--- src/rtl/mem_access_unit_if.sv ---
// Request/response and data-memory bundles for mem_access_unit.
// Both interfaces live in this file; the unit takes req as slave and mem as master.
interface mau_req_if #(
  parameter int ADDR_W = 32,
  parameter int DATA_W = 32
);
  logic              req_valid;
  logic              req_ready;
  logic              req_write;
  logic [1:0]        req_size;
  logic              req_unsigned;
  logic [ADDR_W-1:0] req_addr;
  logic [DATA_W-1:0] req_wdata;
  logic              resp_valid;
  logic [DATA_W-1:0] resp_rdata;
  logic              resp_err;

  modport master (
    output req_valid, req_write, req_size, req_unsigned, req_addr, req_wdata,
    input  req_ready, resp_valid, resp_rdata, resp_err
  );
  modport slave (
    input  req_valid, req_write, req_size, req_unsigned, req_addr, req_wdata,
    output req_ready, resp_valid, resp_rdata, resp_err
  );
endinterface

interface mau_mem_if #(
  parameter int ADDR_W = 32,
  parameter int DATA_W = 32
);
  logic [ADDR_W-1:0] mem_address;
  logic [DATA_W-1:0] mem_writeData;
  logic [DATA_W-1:0] mem_readData;
  logic              mem_memWrite;
  logic              mem_memRead;

  modport master (
    output mem_address, mem_writeData, mem_memWrite, mem_memRead,
    input  mem_readData
  );
  modport slave (
    input  mem_address, mem_writeData, mem_memWrite, mem_memRead,
    output mem_readData
  );
endinterface

--- src/rtl/mem_access_unit.sv ---
// Load/store engine for a big-endian, word-write-only data memory; sub-word stores are read-modify-write.
// Optional macro MAU_ALIGN_CHECK_EN rejects misaligned half/word requests with resp_err.
module mem_access_unit #(
  parameter int ADDR_W = 32,
  parameter int DATA_W = 32
) (
  input  logic       clk,
  input  logic       rst,
  mau_req_if.slave   req,
  mau_mem_if.master  mem,
  output logic [2:0] o_dbg_state
);

  // Handshake: a request is taken on a rising edge with req_valid && req_ready;
  // req_ready is high only in IDLE; resp_valid is a one-cycle pulse with no backpressure.
  typedef enum logic [2:0] {
    S_IDLE  = 3'd0,
    S_LOAD  = 3'd1,
    S_ST_RD = 3'd2,
    S_ST_WR = 3'd3,
    S_RESP  = 3'd4
  } state_t;

  state_t            r_state;
  state_t            w_next;
  logic [1:0]        r_size;
  logic              r_unsigned;
  logic [ADDR_W-1:0] r_addr;
  logic [DATA_W-1:0] r_wdata;
  logic [DATA_W-1:0] r_old;
  logic [DATA_W-1:0] r_rdata;
  logic              r_err;
  logic              w_req_err;
  logic [DATA_W-1:0] w_load_ext;
  logic [DATA_W-1:0] w_merge;

`ifdef MAU_ALIGN_CHECK_EN
  assign w_req_err = (req.req_size == 2'b11) ||
                     ((req.req_size == 2'b01) && req.req_addr[0]) ||
                     ((req.req_size == 2'b10) && (req.req_addr[1:0] != 2'b00));
`else
  assign w_req_err = (req.req_size == 2'b11);
`endif

  always_ff @(posedge clk) begin
    if (rst) r_state <= S_IDLE;
    else     r_state <= w_next;
  end

  always_comb begin
    w_next = r_state;
    case (r_state)
      S_IDLE: begin
        if (req.req_valid) begin
          if (w_req_err)                  w_next = S_RESP;
          else if (!req.req_write)        w_next = S_LOAD;
          else if (req.req_size == 2'b10) w_next = S_ST_WR;
          else                            w_next = S_ST_RD;
        end
      end
      S_LOAD:  w_next = S_RESP;
      S_ST_RD: w_next = S_ST_WR;
      S_ST_WR: w_next = S_RESP;
      S_RESP:  w_next = S_IDLE;
      default: w_next = S_IDLE;
    endcase
  end

  // Byte lane is [31:24], halfword lane is [31:16]; the sign bit is always bit 31.
  always_comb begin
    w_load_ext = mem.mem_readData;
    case (r_size)
      2'b00: w_load_ext = r_unsigned ? {24'd0, mem.mem_readData[31:24]}
                                     : {{24{mem.mem_readData[31]}}, mem.mem_readData[31:24]};
      2'b01: w_load_ext = r_unsigned ? {16'd0, mem.mem_readData[31:16]}
                                     : {{16{mem.mem_readData[31]}}, mem.mem_readData[31:16]};
      default: ;
    endcase
  end

  always_comb begin
    w_merge = r_wdata;
    case (r_size)
      2'b00:   w_merge = {r_wdata[7:0], r_old[23:0]};
      2'b01:   w_merge = {r_wdata[15:0], r_old[15:0]};
      default: ;
    endcase
  end

  always_ff @(posedge clk) begin
    if (rst) begin
      r_size     <= 2'b00;
      r_unsigned <= 1'b0;
      r_addr     <= '0;
      r_wdata    <= '0;
      r_old      <= '0;
      r_rdata    <= '0;
      r_err      <= 1'b0;
    end else begin
      case (r_state)
        S_IDLE: begin
          if (req.req_valid) begin
            r_size     <= req.req_size;
            r_unsigned <= req.req_unsigned;
            r_addr     <= req.req_addr;
            r_wdata    <= req.req_wdata;
            r_err      <= w_req_err;
            r_rdata    <= '0;
          end
        end
        S_LOAD:  r_rdata <= w_load_ext;
        S_ST_RD: r_old   <= mem.mem_readData;
        default: ;
      endcase
    end
  end

  // The write strobe is gated by rst so a reset landing on ST_WR commits nothing.
  always_comb begin
    req.req_ready     = (r_state == S_IDLE);
    req.resp_valid    = (r_state == S_RESP);
    req.resp_rdata    = (r_state == S_RESP) ? r_rdata : '0;
    req.resp_err      = (r_state == S_RESP) ? r_err : 1'b0;
    mem.mem_address   = (r_state == S_IDLE) ? '0 : r_addr;
    mem.mem_memRead   = (r_state == S_LOAD) || (r_state == S_ST_RD);
    mem.mem_memWrite  = (r_state == S_ST_WR) && !rst;
    mem.mem_writeData = (r_state == S_ST_WR) ? w_merge : '0;
  end

  assign o_dbg_state = r_state;

endmodule

--- src/flat_wrapper.sv ---
// flat-port wrapper written by rule: the top's interface ports become plain ports
module mem_access_unit_flat 
#(
  parameter int ADDR_W = 32,
  parameter int DATA_W = 32
)
  (clk, rst, o_dbg_state, req_req_valid, req_req_write, req_req_size, req_req_unsigned, req_req_addr, req_req_wdata, req_req_ready, req_resp_valid, req_resp_rdata, req_resp_err, mem_mem_address, mem_mem_writeData, mem_mem_memWrite, mem_mem_memRead, mem_mem_readData);
  mau_req_if #(.ADDR_W(ADDR_W), .DATA_W(DATA_W)) req_i ();
  mau_mem_if #(.ADDR_W(ADDR_W), .DATA_W(DATA_W)) mem_i ();
  input  logic clk;
  input  logic rst;
  output logic [2:0] o_dbg_state;
  input wire logic [$bits(req_i.req_valid)-1:0] req_req_valid;
  input wire logic [$bits(req_i.req_write)-1:0] req_req_write;
  input wire logic [$bits(req_i.req_size)-1:0] req_req_size;
  input wire logic [$bits(req_i.req_unsigned)-1:0] req_req_unsigned;
  input wire logic [$bits(req_i.req_addr)-1:0] req_req_addr;
  input wire logic [$bits(req_i.req_wdata)-1:0] req_req_wdata;
  output wire logic [$bits(req_i.req_ready)-1:0] req_req_ready;
  output wire logic [$bits(req_i.resp_valid)-1:0] req_resp_valid;
  output wire logic [$bits(req_i.resp_rdata)-1:0] req_resp_rdata;
  output wire logic [$bits(req_i.resp_err)-1:0] req_resp_err;
  output wire logic [$bits(mem_i.mem_address)-1:0] mem_mem_address;
  output wire logic [$bits(mem_i.mem_writeData)-1:0] mem_mem_writeData;
  output wire logic [$bits(mem_i.mem_memWrite)-1:0] mem_mem_memWrite;
  output wire logic [$bits(mem_i.mem_memRead)-1:0] mem_mem_memRead;
  input wire logic [$bits(mem_i.mem_readData)-1:0] mem_mem_readData;
  assign req_i.req_valid = req_req_valid;
  assign req_i.req_write = req_req_write;
  assign req_i.req_size = req_req_size;
  assign req_i.req_unsigned = req_req_unsigned;
  assign req_i.req_addr = req_req_addr;
  assign req_i.req_wdata = req_req_wdata;
  assign req_req_ready = req_i.req_ready;
  assign req_resp_valid = req_i.resp_valid;
  assign req_resp_rdata = req_i.resp_rdata;
  assign req_resp_err = req_i.resp_err;
  assign mem_mem_address = mem_i.mem_address;
  assign mem_mem_writeData = mem_i.mem_writeData;
  assign mem_mem_memWrite = mem_i.mem_memWrite;
  assign mem_mem_memRead = mem_i.mem_memRead;
  assign mem_i.mem_readData = mem_mem_readData;
  mem_access_unit #(.ADDR_W(ADDR_W), .DATA_W(DATA_W)) u_core (.clk(clk), .rst(rst), .req(req_i), .mem(mem_i), .o_dbg_state(o_dbg_state));
endmodule
--- config.mk ---
export PLATFORM = asap7
export DESIGN_NAME = mem_access_unit_flat
export DESIGN_NICKNAME = d
export VERILOG_FILES = /design/src/rtl/mem_access_unit_if.sv /design/src/rtl/mem_access_unit.sv /design/src/flat_wrapper.sv
export SDC_FILE = /design/constraint.sdc
export NUM_CORES = 1
export LEC_CHECK = 0
export ABC_CLOCK_PERIOD_IN_PS = 220
export BUFFER_PORTS_ARGS = -buffer_cell BUFx2_ASAP7_75t_R
export CORE_UTILIZATION = 40
export CORNER = TC
export DETAILED_ROUTE_END_ITERATION = 7
export GPL_TIMING_DRIVEN = 0
export PLACE_DENSITY = 0.67
export SETUP_SLACK_MARGIN = 10.0
export SLEW_MARGIN = 20
export SYNTH_ARGS = -nofsm -noshare
export SYNTH_HDL_FRONTEND = slang
export SYNTH_SLANG_ARGS = --single-unit
--- constraint.sdc ---
# times in ps, capacitances in fF
create_clock -name clk -period 220 [get_ports clk]
set_clock_uncertainty 15 [all_clocks]
set_input_delay 33 -clock clk [delete_from_list [all_inputs] [get_ports clk]]
set_output_delay 33 -clock clk [all_outputs]
set_load 1 [all_outputs]
# Word-level counts from Yosys, hierarchy flattened
# Index checks and enable logic that the tools add are counted.
# Widths: inputs -> output; s select.
[op_classes]
mux = 15
n_mul = 0
n_addsub = 0
n_shift = 0
n_div = 0
magnitude_cmp = 0
eq_ne = 8
bitwise = 0
reduce_logical = 9
[ops]
columns = ["op", "n"]
rows = [
  ["$mux 32", 6],
  ["$pmux 32 s2", 3],
  ["$mux 3", 3],
  ["$pmux 3 s3", 1],
  ["$eq 3x2->1 const B", 2],
  ["$eq 2x2->1 const B", 2],
  ["$reduce_and 2->1", 2],
  ["$eq 3x1->1 const B", 1],
  ["$eq 3x3->1 const B", 1],
  ["$logic_not 3->1", 1],
  ["$eq 2x1->1 const B", 1],
  ["$logic_not 2->1", 1],
  ["$mux 1", 2],
  ["$ne 2x2->1 const B", 1],
  ["$reduce_bool 2->1", 1],
  ["$reduce_or 2->1", 1],
  ["$logic_and 1x1->1", 1],
  ["$logic_not 1->1", 1],
  ["$logic_or 1x1->1", 1],
]
[word_totals]
ff_bits = 127
output_inout_bits = 104
elab_cells = 40
input_bits = 103
rom_bits = 0
latch_bits = 0
memories = 0
mem_bits_rw = 0

# Longest topological paths before layout
# Gate-level depths: netlist (run 1).
[logic_depth]
word_depth = 6
mapped_depth = 7
depth_no_buf = 4

# Worst setup path before layout (run 1)
# OpenSTA, ideal clock, no wires.
[synth_timing]
kind = "flip-flop to output port"
startpoint = "register u_core.r_state[2] (netlist: u_core.o_dbg_state[2])"
endpoint = "output mem_mem_address[0]"
path_stages_with_launch = 7
t_arrival_ps = 207.5
path_slack_ps = -35.5
t_required_ps = 172.0
path_buffers = 4
cell_sequence = "DFFHQNx1 -> BUFx4f -> AND3x1 -> BUFx6f -> BUFx2 -> BUFx3 -> NOR2x1"
[synth_between]
elab_chain_len = 2
[synth_lines]
columns = ["element", "line", "text"]
rows = [
  ["from (decl)", "mem_access_unit.sv:24", "state_t r_state;"],
  ["from (signal assigned)", "mem_access_unit.sv:47", "else r_state <= w_next;"],
  ["$logic_not 3->1", "mem_access_unit.sv:124", "mem.mem_address = (r_state == S_IDLE) ? '0 : r_addr;"],
  ["$mux 32", "mem_access_unit.sv:124", ""],
  ["to (decl)", "flat_wrapper.sv:23", "output wire logic [$bits(mem_i.mem_address)-1:0] mem_mem_address;"],
]
# Every way passes these cells.

# Worst setup path in the final report (run 1)
[layout_timing]
startpoint = "register u_core.r_state[2] (netlist: u_core.o_dbg_state[2])"
endpoint = "output mem_mem_address[22]"
# The elaborated chain is that of the path after synthesis.

==> impl_metrics.tcl, run 1 <==
set metrics [dict create \
    slew_violations 0 \
    synth-xor-area-share_pct 0 \
    cts-htree-levels 4 \
    layout_setup_ws_ps -125 \
    period_needed_ps 345 \
    num-nets-final 1381 \
    clkSlewWorstSetupHoldPaths_ps 15 \
    critical_path_class "flop to primary output" \
    initial_core_util_pct 40.8 \
    vias 9457 \
    core_sq_um 224 \
    stdcell_area_sq_um 163 \
    clk_latency_ps 83 \
    cap_violations 0 \
    synth_area_per_cell_sq_um 0.130 \
    numPortBuffers 206 \
    place.gp.congestion 0.593 \
    hold_viol 0 \
    antenna_cells 0 \
    ir_drop_uv 6690 \
    ys_ff_latch 127 \
    critPathRequiredTime_ps 172 \
    cts_tree "done" \
    r2r-start "u_core.o_dbg_state[2]" \
    drt_iter0_drc 184 \
    final_cell_mix "BUFx2 (404), OA211x2 (133), DFFHQNx1 (127), BUFx3 (110), NAND2x1 (68)" \
    cp-end-kind "primary output" \
    max_freq_ghz 2.90 \
    violations "setup timing" \
    synth_comb_area_leader "compound AO/OA/AOI/OAI gates" \
    synthSimpleGateAreaFrac_pct 21.1 \
    crit_path_end "mem_mem_address[22]" \
    synth-compound-area-share_pct 29.8 \
    place_hpwl_mm 1.97 \
    totalWireLength_mm 3.28 \
    hold_depth 4 \
    antenna_left 0 \
    grt_max_degree 17 \
    rsz0062_at_grt "yes" \
    place_area_sq_um 113 \
    final_common_cell "BUFx2" \
    min_path_type "input port to flop" \
    synthCells 703 \
    numCtsBuffers 17 \
    grt_usage_pct 12.2 \
    die_w_microns 17.1 \
    die_height_microns 17.1 \
    reg2reg_slack_ps -78 \
    syn_area_sq_um 91.3 \
    grt_pass1_vias 8781 \
    wl_per_cell_microns 2.34 \
    ff2ff_path_depth 10 \
    areaGrowthSynthToFinish_pct 78.0 \
    finalCritPeriodShare_pct 157 \
    ys_seq_area_share_pct 40.5 \
    die_area_sq_um 293 \
    grt-ovfl-total 0 \
    vias_per_cell 6.76 \
    final_layout_size_suffix_gt1_share_pct 73.2 \
    relSlewSlack_pct 81.0 \
    syn_nets 806 \
    ys_warn_count 1 \
    status "finished, violations left" \
    grt_pass1_wl_mm 4.56 \
    worstPathArrival_ps 297 \
    r2r-end "u_core.r_addr[5]" \
    startpoint_type "flop" \
    worstMarginPinSlew_ps 60.7 \
    dpl.cell_count 1019 \
    leakagePower_nw 178 \
    dr.pass1.iters 4 \
    final-setup-viol-count 228 \
    crit_start "u_core.o_dbg_state[2]" \
    power_mw 2.43 \
    synthAdderAreaFrac_pct 0 \
    synth_cell_types 23 \
    clock_sinks 127 \
    io_pins 207 \
    clockBufferDepth 2 \
    power_density_nw_per_um2 14900 \
    crit_path_max_fanout 8 \
    cts_root_buffer "BUFx4" \
    fp-row-count 55 \
    drc_errors 0 \
    stdcell_count 1400 \
]
[registers in the layout, summed over array words and instances (netlist names)]
name                cells
u_core.o_dbg_state      3
u_core.r_addr          32
u_core.r_err            1
u_core.r_old           24
u_core.r_rdata         32
u_core.r_size           2
u_core.r_unsigned       1
u_core.r_wdata         32
[logic make-up after synthesis]
family                 count (synthesis)
AND/OR/NAND/NOR                      220
AO/OA/AOI/OAI                        239
flip-flops                           127
buffers and inverters                117
[report_power, final]
| group | switching, mW | leakage [nW] | internal [mW] |
|---|---|---|---|
| combinational | 0.317 | 140 | 0.443 |
| clock | 0.292 | 8.94 | 0.546 |
| sequential | 0.0614 | 28.4 | 0.767 |
[synthesized netlist by cell type]
master    count  area [sq um]
AO21x1       37          3.24
NAND2x1     114          9.97
NOR2x1       82          7.17
AND4x1        1         0.102
NAND2x2       1         0.146
AND3x1        6         0.525
OAI21x1       9          1.05
INVx1        47          2.06
DFFHQNx1    127          37.0
OA211x2     133          15.5
BUFx6f        2         0.292
BUFx3        13          1.14
AO22x1        1         0.131
AOI211x1      1         0.175
BUFx2        45          3.28
AO32x1        7         0.816
BUFx4f        8         0.933
OAI22x1      24          3.50
OA21x2       27          2.76
INVx2         2         0.117
OR2x2         9         0.787
AND2x2        3         0.262
OR3x1         4         0.350
[worst max-delay path: stages, from the launching register on]
cell and delay [ps]:
DFFHQNx1 55, BUFx6f 23, AND3x1 28, BUFx6f 22, BUFx12f 20, BUFx12f 23
NOR2x2 12, BUFx3 23
[stage by stage]
step | setup slack (ps) | util, % | hold slack (ps) | setup TNS, ps
after floorplan | -24.3 | - | 13.7 | -3112
after global placement | -59.6 | 50.7 | 38.6 | -8655
after detailed placement | -58.7 | 50.7 | 39.1 | -8599
after CTS | -120 | 68.1 | -2.05 | -18634
after global routing | -133 | 72.7 | -0.633 | -19937
final | -125 | 72.7 | 1.76 | -18557
[metal layers]
layer  track usage (%)  vias to the layer above  wire length (microns)
M1                   -                     3577                      -
M2                24.5                     5075                   1100
M3                26.7                      656                   1740
M4                4.49                      147                    309
M5                3.57                        2                    123
M6                   0                        0                      0
M7                   0                        -                      0
[how the worst min path moves through the flow]
stage                       startpoint                 end  slack (ps)
finish                req_req_wdata[3]   u_core.r_wdata[3]           2
global route          req_req_wdata[3]   u_core.r_wdata[3]        -0.6
CTS                   req_req_addr[26]   u_core.r_addr[26]          -2
detailed placement  u_core.r_rdata[30]  u_core.r_rdata[30]          39
global placement    u_core.r_rdata[30]  u_core.r_rdata[30]          39
floorplan                          rst        u_core.r_err          14
[area by class of cell]
class | count | area, sq um
Clock buffer | 27 | 5.72
Timing Repair Buffer | 557 | 49.9
Tap cell | 110 | 3.21
Multi-Input combinational cell | 460 | 53.3
Sequential cell | 127 | 37.0
Clock inverter | 4 | 0.321
Inverter | 49 | 2.29
Fill cell | 965 | 61.1
Buffer | 66 | 10.9
[timing repair]
| action | in CTS | in global routing |
|---|---|---|
| setup endpoints to repair | 228 | 228 |
| setup buffers | 36 | 14 |
| hold buffers | 223 | 52 |
| resized for setup | 269 | 110 |
| hold endpoints to repair | 127 | 55 |
| pin swaps | 14 | 60 |
| gates cloned | 27 | 4 |
(Power assumes the default switching activity.)
==> run 2, diff against run 1 <==
ABC_CLOCK_PERIOD_IN_PS = 321   (was 220)
PLACE_DENSITY = 0.65   (was 0.67)
clock period = 321 ps   (was 220 ps; I/O delays follow)
==> impl_metrics.tcl, run 2 (synthesized netlist as in run 1, its figures left out) <==
set metrics [dict create \
    dr.pass1.iters 4 \
    clock_sinks 127 \
    final_layout_size_suffix_gt1_share_pct 67.3 \
    final-setup-viol-count 148 \
    dpl.cell_count 1019 \
    stdcell_count 1298 \
    power_mw 1.60 \
    crit_cells 5 \
    antenna_left 0 \
    pwr-share-clk_pct 37.0 \
    num-nets-final 1279 \
    violations "setup timing" \
    totalWireLength_mm 2.90 \
    place_hpwl_mm 1.96 \
    critPathRequiredTime_ps 258 \
    combPwrFrac_pct 27.9 \
    n_fill_cell 1127 \
    cpPeakStageDelay_ps 67 \
    r2r-start "u_core.o_dbg_state[1]" \
    drc_errors 0 \
    fp-row-count 55 \
    sw_frac_of_total_pct 26.7 \
    finalCritPeriodShare_pct 109 \
    worstMarginPinSlew_ps 60.7 \
    cap_violations 0 \
    crit_family "buffers and inverters" \
    reg2reg_slack_ps -9 \
    p_seq_share_pct 35.2 \
    route.m3.wl_mm 1.44 \
    die_w_microns 17.1 \
    hold_ws_ps 4.57 \
    cts_tree "done" \
    vias 8602 \
    initial_core_util_pct 40.8 \
    numPortBuffers 206 \
    min_path_type "input port to flop" \
    vias_per_cell 6.63 \
    crit_start "u_core.r_size[0]" \
    grt_pass1_vias 7994 \
    crit_path_max_fanout 10 \
    wl_per_cell_microns 2.23 \
    layout_setup_ws_ps -28.8 \
    rsz0062_at_grt "yes" \
    hold_viol 0 \
    grt_max_degree 17 \
    leakagePower_nw 156 \
    m4RoutedLength_microns 310 \
    clkSlewWorstSetupHoldPaths_ps 14 \
    core_sq_um 224 \
    clk_latency_ps 84 \
    crit_path_end "mem_mem_writeData[30]" \
    drt_iter0_drc 172 \
    relSlewSlack_pct 81.0 \
    r2r-end "u_core.r_addr[27]" \
    final_common_cell "BUFx2" \
    drt-m2-wl_mm 1.05 \
    p_int_mw 1.17 \
    place.gp.congestion 0.581 \
    power.switching_uw 426 \
    grt_pass1_wl_mm 4.24 \
    crit_buf_inv 3 \
    grt-ovfl-total 0 \
    period_needed_ps 350 \
    ff2ff_path_depth 11 \
    antenna_cells 0 \
    die_area_sq_um 293 \
    worstPathArrival_ps 287 \
    final_cell_mix "BUFx2 (331), OA211x2 (133), DFFHQNx1 (127), BUFx3 (117), NAND2x1 (113)" \
    reg_top3 "u_core.r_addr: 32 flops, u_core.r_rdata: 32 flops, u_core.r_wdata: 32 flops" \
    power_density_nw_per_um2 10700 \
    status "finished, violations left" \
    slew_violations 0 \
    critical_path_class "flop to primary output" \
    cts-htree-levels 4 \
    io_pins 207 \
    cp-end-kind "primary output" \
    die_height_microns 17.1 \
    max_freq_ghz 2.86 \
    clockBufferDepth 2 \
    numCtsBuffers 17 \
    worstPathCellList "BUFx6f > BUFx3 > AO21x1 > OA211x2 > BUFx2" \
    startpoint_type "flop" \
    min_from "mem_mem_readData[5]" \
    areaGrowthSynthToFinish_pct 62.7 \
    place_ws_ps 9.83 \
    ir_drop_uv 4340 \
    cts_root_buffer "BUFx4" \
    cpMaxStageDelayCell "DFFHQNx1" \
    grt_usage_pct 11.3 \
]
## run 2: power by group through the flow
stage / clock (mW) / combinational [mW] / sequential (mW)
floorplan: 0 / 0.218 / 0.566
global placement: 0 / 0.283 / 0.569
detailed placement: 0 / 0.284 / 0.569
CTS: 0.591 / 0.381 / 0.559
global route: 0.606 / 0.462 / 0.563
finish: 0.590 / 0.445 / 0.562
## run 2: worst reg2reg max path: stages, from the launching register on
cell and delay [ps]:
DFFHQNx1 57, BUFx3 27, AND3x4 32, BUFx12f 22, BUFx6f 18, BUFx12f 16
NAND2x2 14, BUFx6f 25, BUFx6f 22, BUFx12f 18, BUFx6f 23, OA211x2 26
## run 2: through the flow
stage               TNS (ps)  instance area (sq um)  util [%]
finish                 -2409                    149      66.4
global route           -3537                    149      66.4
global placement           0                    110      49.0
detailed placement         0                    110      49.0
CTS                    -2317                    139      62.2
floorplan                  0                   91.3         -
## run 2: layer usage
layer | track usage, % | up-vias
M4 | 4.50 | 103
M7 | 0 | -
M6 | 0 | 0
M1 | - | 3372
M3 | 23.0 | 574
M2 | 24.5 | 4551
M5 | 3.09 | 2
## run 2: layout make-up
cell class / count / area [sq um] / area share (%)
Sequential cell: 127 / 37.0 / 24.9
Clock buffer: 27 / 5.95 / 4.00
Multi-Input combinational cell: 459 / 50.6 / 34.1
Clock inverter: 4 / 0.292 / 0.196
Buffer: 66 / 9.17 / 6.17
Tap cell: 110 / 3.21 / 2.16
Timing Repair Buffer: 456 / 40.1 / 27.0
Inverter: 49 / 2.25 / 1.51
## run 2: how the worst min path moves through the flow
stage,to,slack (ps),depth (start not counted)
finish,u_core.r_old[5],5,3
floorplan,u_core.r_err,29,1
global placement,u_core.r_rdata[30],39,1
detailed placement,u_core.r_rdata[24],39,1
global route,u_core.r_old[5],0.1,3
CTS,u_core.r_old[10],0.2,3
## run 2: timing repair
| item | 4_1_cts | 5_1_grt |
|---|---|---|
| setup endpoints to repair | 101 | 168 |
| cloned | 10 | 10 |
| setup buffers | 23 | 17 |
| resized for setup | 226 | 113 |
| pin swaps | 28 | 15 |
| endpoints found under the hold margin | 126 | 16 |
| hold buffers | 176 | 16 |
==> run 3, diff against run 2 <==
CORE_UTILIZATION = 50   (was 40)
PLACE_DENSITY = 0.87   (was 0.65)
SLEW_MARGIN = unset   (was 20)
==> impl_metrics.tcl, run 3 (synthesized netlist as in run 1, its figures left out) <==
set metrics [dict create \
    r2r-start "u_core.o_dbg_state[1]" \
    m3_usage_pct 30.5 \
    fin_util_pct 79.1 \
    violations "setup timing" \
    place_hpwl_mm 1.87 \
    num-nets-final 1266 \
    reg_top3 "u_core.r_addr: 32 flops, u_core.r_rdata: 32 flops, u_core.r_wdata: 32 flops" \
    min_path_type "input port to flop" \
    areaGrowthSynthToFinish_pct 54.0 \
    status "finished, violations left" \
    clockBufferDepth 2 \
    numCtsBuffers 17 \
    crit_top_cell "BUFx6f" \
    drt_iter0_drc 190 \
    layout_setup_ws_ps -33.4 \
    antenna_cells 0 \
    power_mw 1.45 \
    power_density_nw_per_um2 10300 \
    die_height_microns 15.5 \
    fp-row-count 49 \
    hold_depth 3 \
    clkSlewWorstSetupHoldPaths_ps 15 \
    startpoint_type "flop" \
    clock_sinks 127 \
    dr.pass1.iters 4 \
    period_needed_ps 354 \
    slew_violations 0 \
    die_w_microns 15.5 \
    drt-m2-wl_microns 867 \
    grt_max_degree 17 \
    crit_path_max_fanout 8 \
    cap_violations 0 \
    grt_pass1_wl_mm 4.38 \
    cpPeakStageDelay_ps 59 \
    final_common_cell "BUFx2" \
    core_sq_um 178 \
    grt_use_m2_pct 27.4 \
    finalCritPeriodShare_pct 110 \
    hold_viol 0 \
    wl_per_cell_microns 2.27 \
    clk_latency_ps 83 \
    drc_errors 0 \
    grt-ovfl-total 0 \
    crit_start "u_core.o_dbg_state[1]" \
    grt-busiest-layer "M3" \
    ff2ff_path_depth 8 \
    ir_drop_uv 4070 \
    route.m3.wl_mm 1.48 \
    worstPathCellList "BUFx3 > AND3x1 > BUFx6f > BUFx6f > NOR2x1 > BUFx2" \
    cts_root_buffer "BUFx4" \
    numPortBuffers 206 \
    cts-htree-levels 4 \
    min_from "mem_mem_readData[6]" \
    relSlewSlack_pct 80.4 \
    vias 8914 \
    critPathRequiredTime_ps 258 \
    critical_path_class "flop to primary output" \
    max_freq_ghz 2.82 \
    die_area_sq_um 241 \
    cp-end-kind "primary output" \
    final-setup-viol-count 132 \
    rsz0062_at_grt "yes" \
    worstMarginPinSlew_ps 62.8 \
    grt.m4_usage_pct 6.75 \
    leakagePower_nw 144 \
    cpMaxStageDelayCell "DFFHQNx1" \
    place.gp.congestion 0.611 \
    cts_tree "done" \
    antenna_left 0 \
    initial_core_util_pct 51.3 \
    m4RoutedLength_microns 417 \
    final_layout_size_suffix_gt1_share_pct 65.6 \
    final_cell_mix "BUFx2 (342), OA211x2 (133), DFFHQNx1 (127), BUFx3 (116), NAND2x1 (109)" \
    totalWireLength_mm 2.90 \
    grt_pass1_vias 8528 \
    worstPathArrival_ps 291 \
    io_pins 207 \
    vias_per_cell 7.00 \
    grt_usage_pct 14.3 \
]
run 3: path summary, 6_finish.rpt:
check / end / slack (ps)
setup / recovery: mem_mem_address[0] / -33
hold / removal: u_core.r_old[6] / 4
setup reg to reg: u_core.r_wdata[16] / -5
hold reg to reg: u_core.r_rdata[31] / 40
run 3: cell type report:
| type | count | area, sq um |
|---|---|---|
| well taps | 98 | 2.86 |
| clock inverters | 7 | 0.539 |
| multi-input cells | 459 | 49.6 |
| clock buffers | 25 | 4.67 |
| repair buffers | 443 | 35.7 |
| flip-flops and latches | 127 | 37.0 |
| fillers | 707 | 37.2 |
| plain buffers | 66 | 7.99 |
| inverters | 49 | 2.26 |
run 3: what timing repair did:
item	CTS	global route
resized for setup	207	51
hold buffers	197	3
hold endpoints to repair	127	3
setup buffers	22	6
endpoints found under the setup margin	101	159
gates cloned	8	2
pin swaps	13	17
run 3: layer usage:
layer / up-vias / share of wire (%)
M1: 3347 / -
M4: 138 / 14
M2: 4635 / 30
M7: - / 0
M3: 790 / 51
M5: 4 / 4.2
M6: 0 / 0.38
run 3: through the flow:
step | cell area, sq um | cells | worst slack [ps] | setup TNS (ps) | hold slack, ps
after floorplan | 91.3 | 703 | 50.4 | 0 | 28.8
after global placement | 109 | 1007 | 12.5 | 0 | 38.6
after detailed placement | 109 | 1007 | 12.5 | 0 | 39.0
after CTS | 138 | 1264 | -26.8 | -2153 | 0.226
after global routing | 141 | 1274 | -38.3 | -3305 | -0.373
final | 141 | 1274 | -33.4 | -2464 | 4.11
run 3: worst max-delay path, delay by kind of cell (launching register included):
family	cells	cell delay, ps
buffers and inverters	4	101
DFF	1	59
and+or+nand+nor	2	43
run 3: where the power goes:
part	switching [mW]	internal, mW	total (mW)	leakage [nW]
combinational	0.180	0.209	0.389	108
clock	0.199	0.301	0.500	7.39
sequential	0.0356	0.526	0.561	28.4
total	0.415	1.04	1.45	144
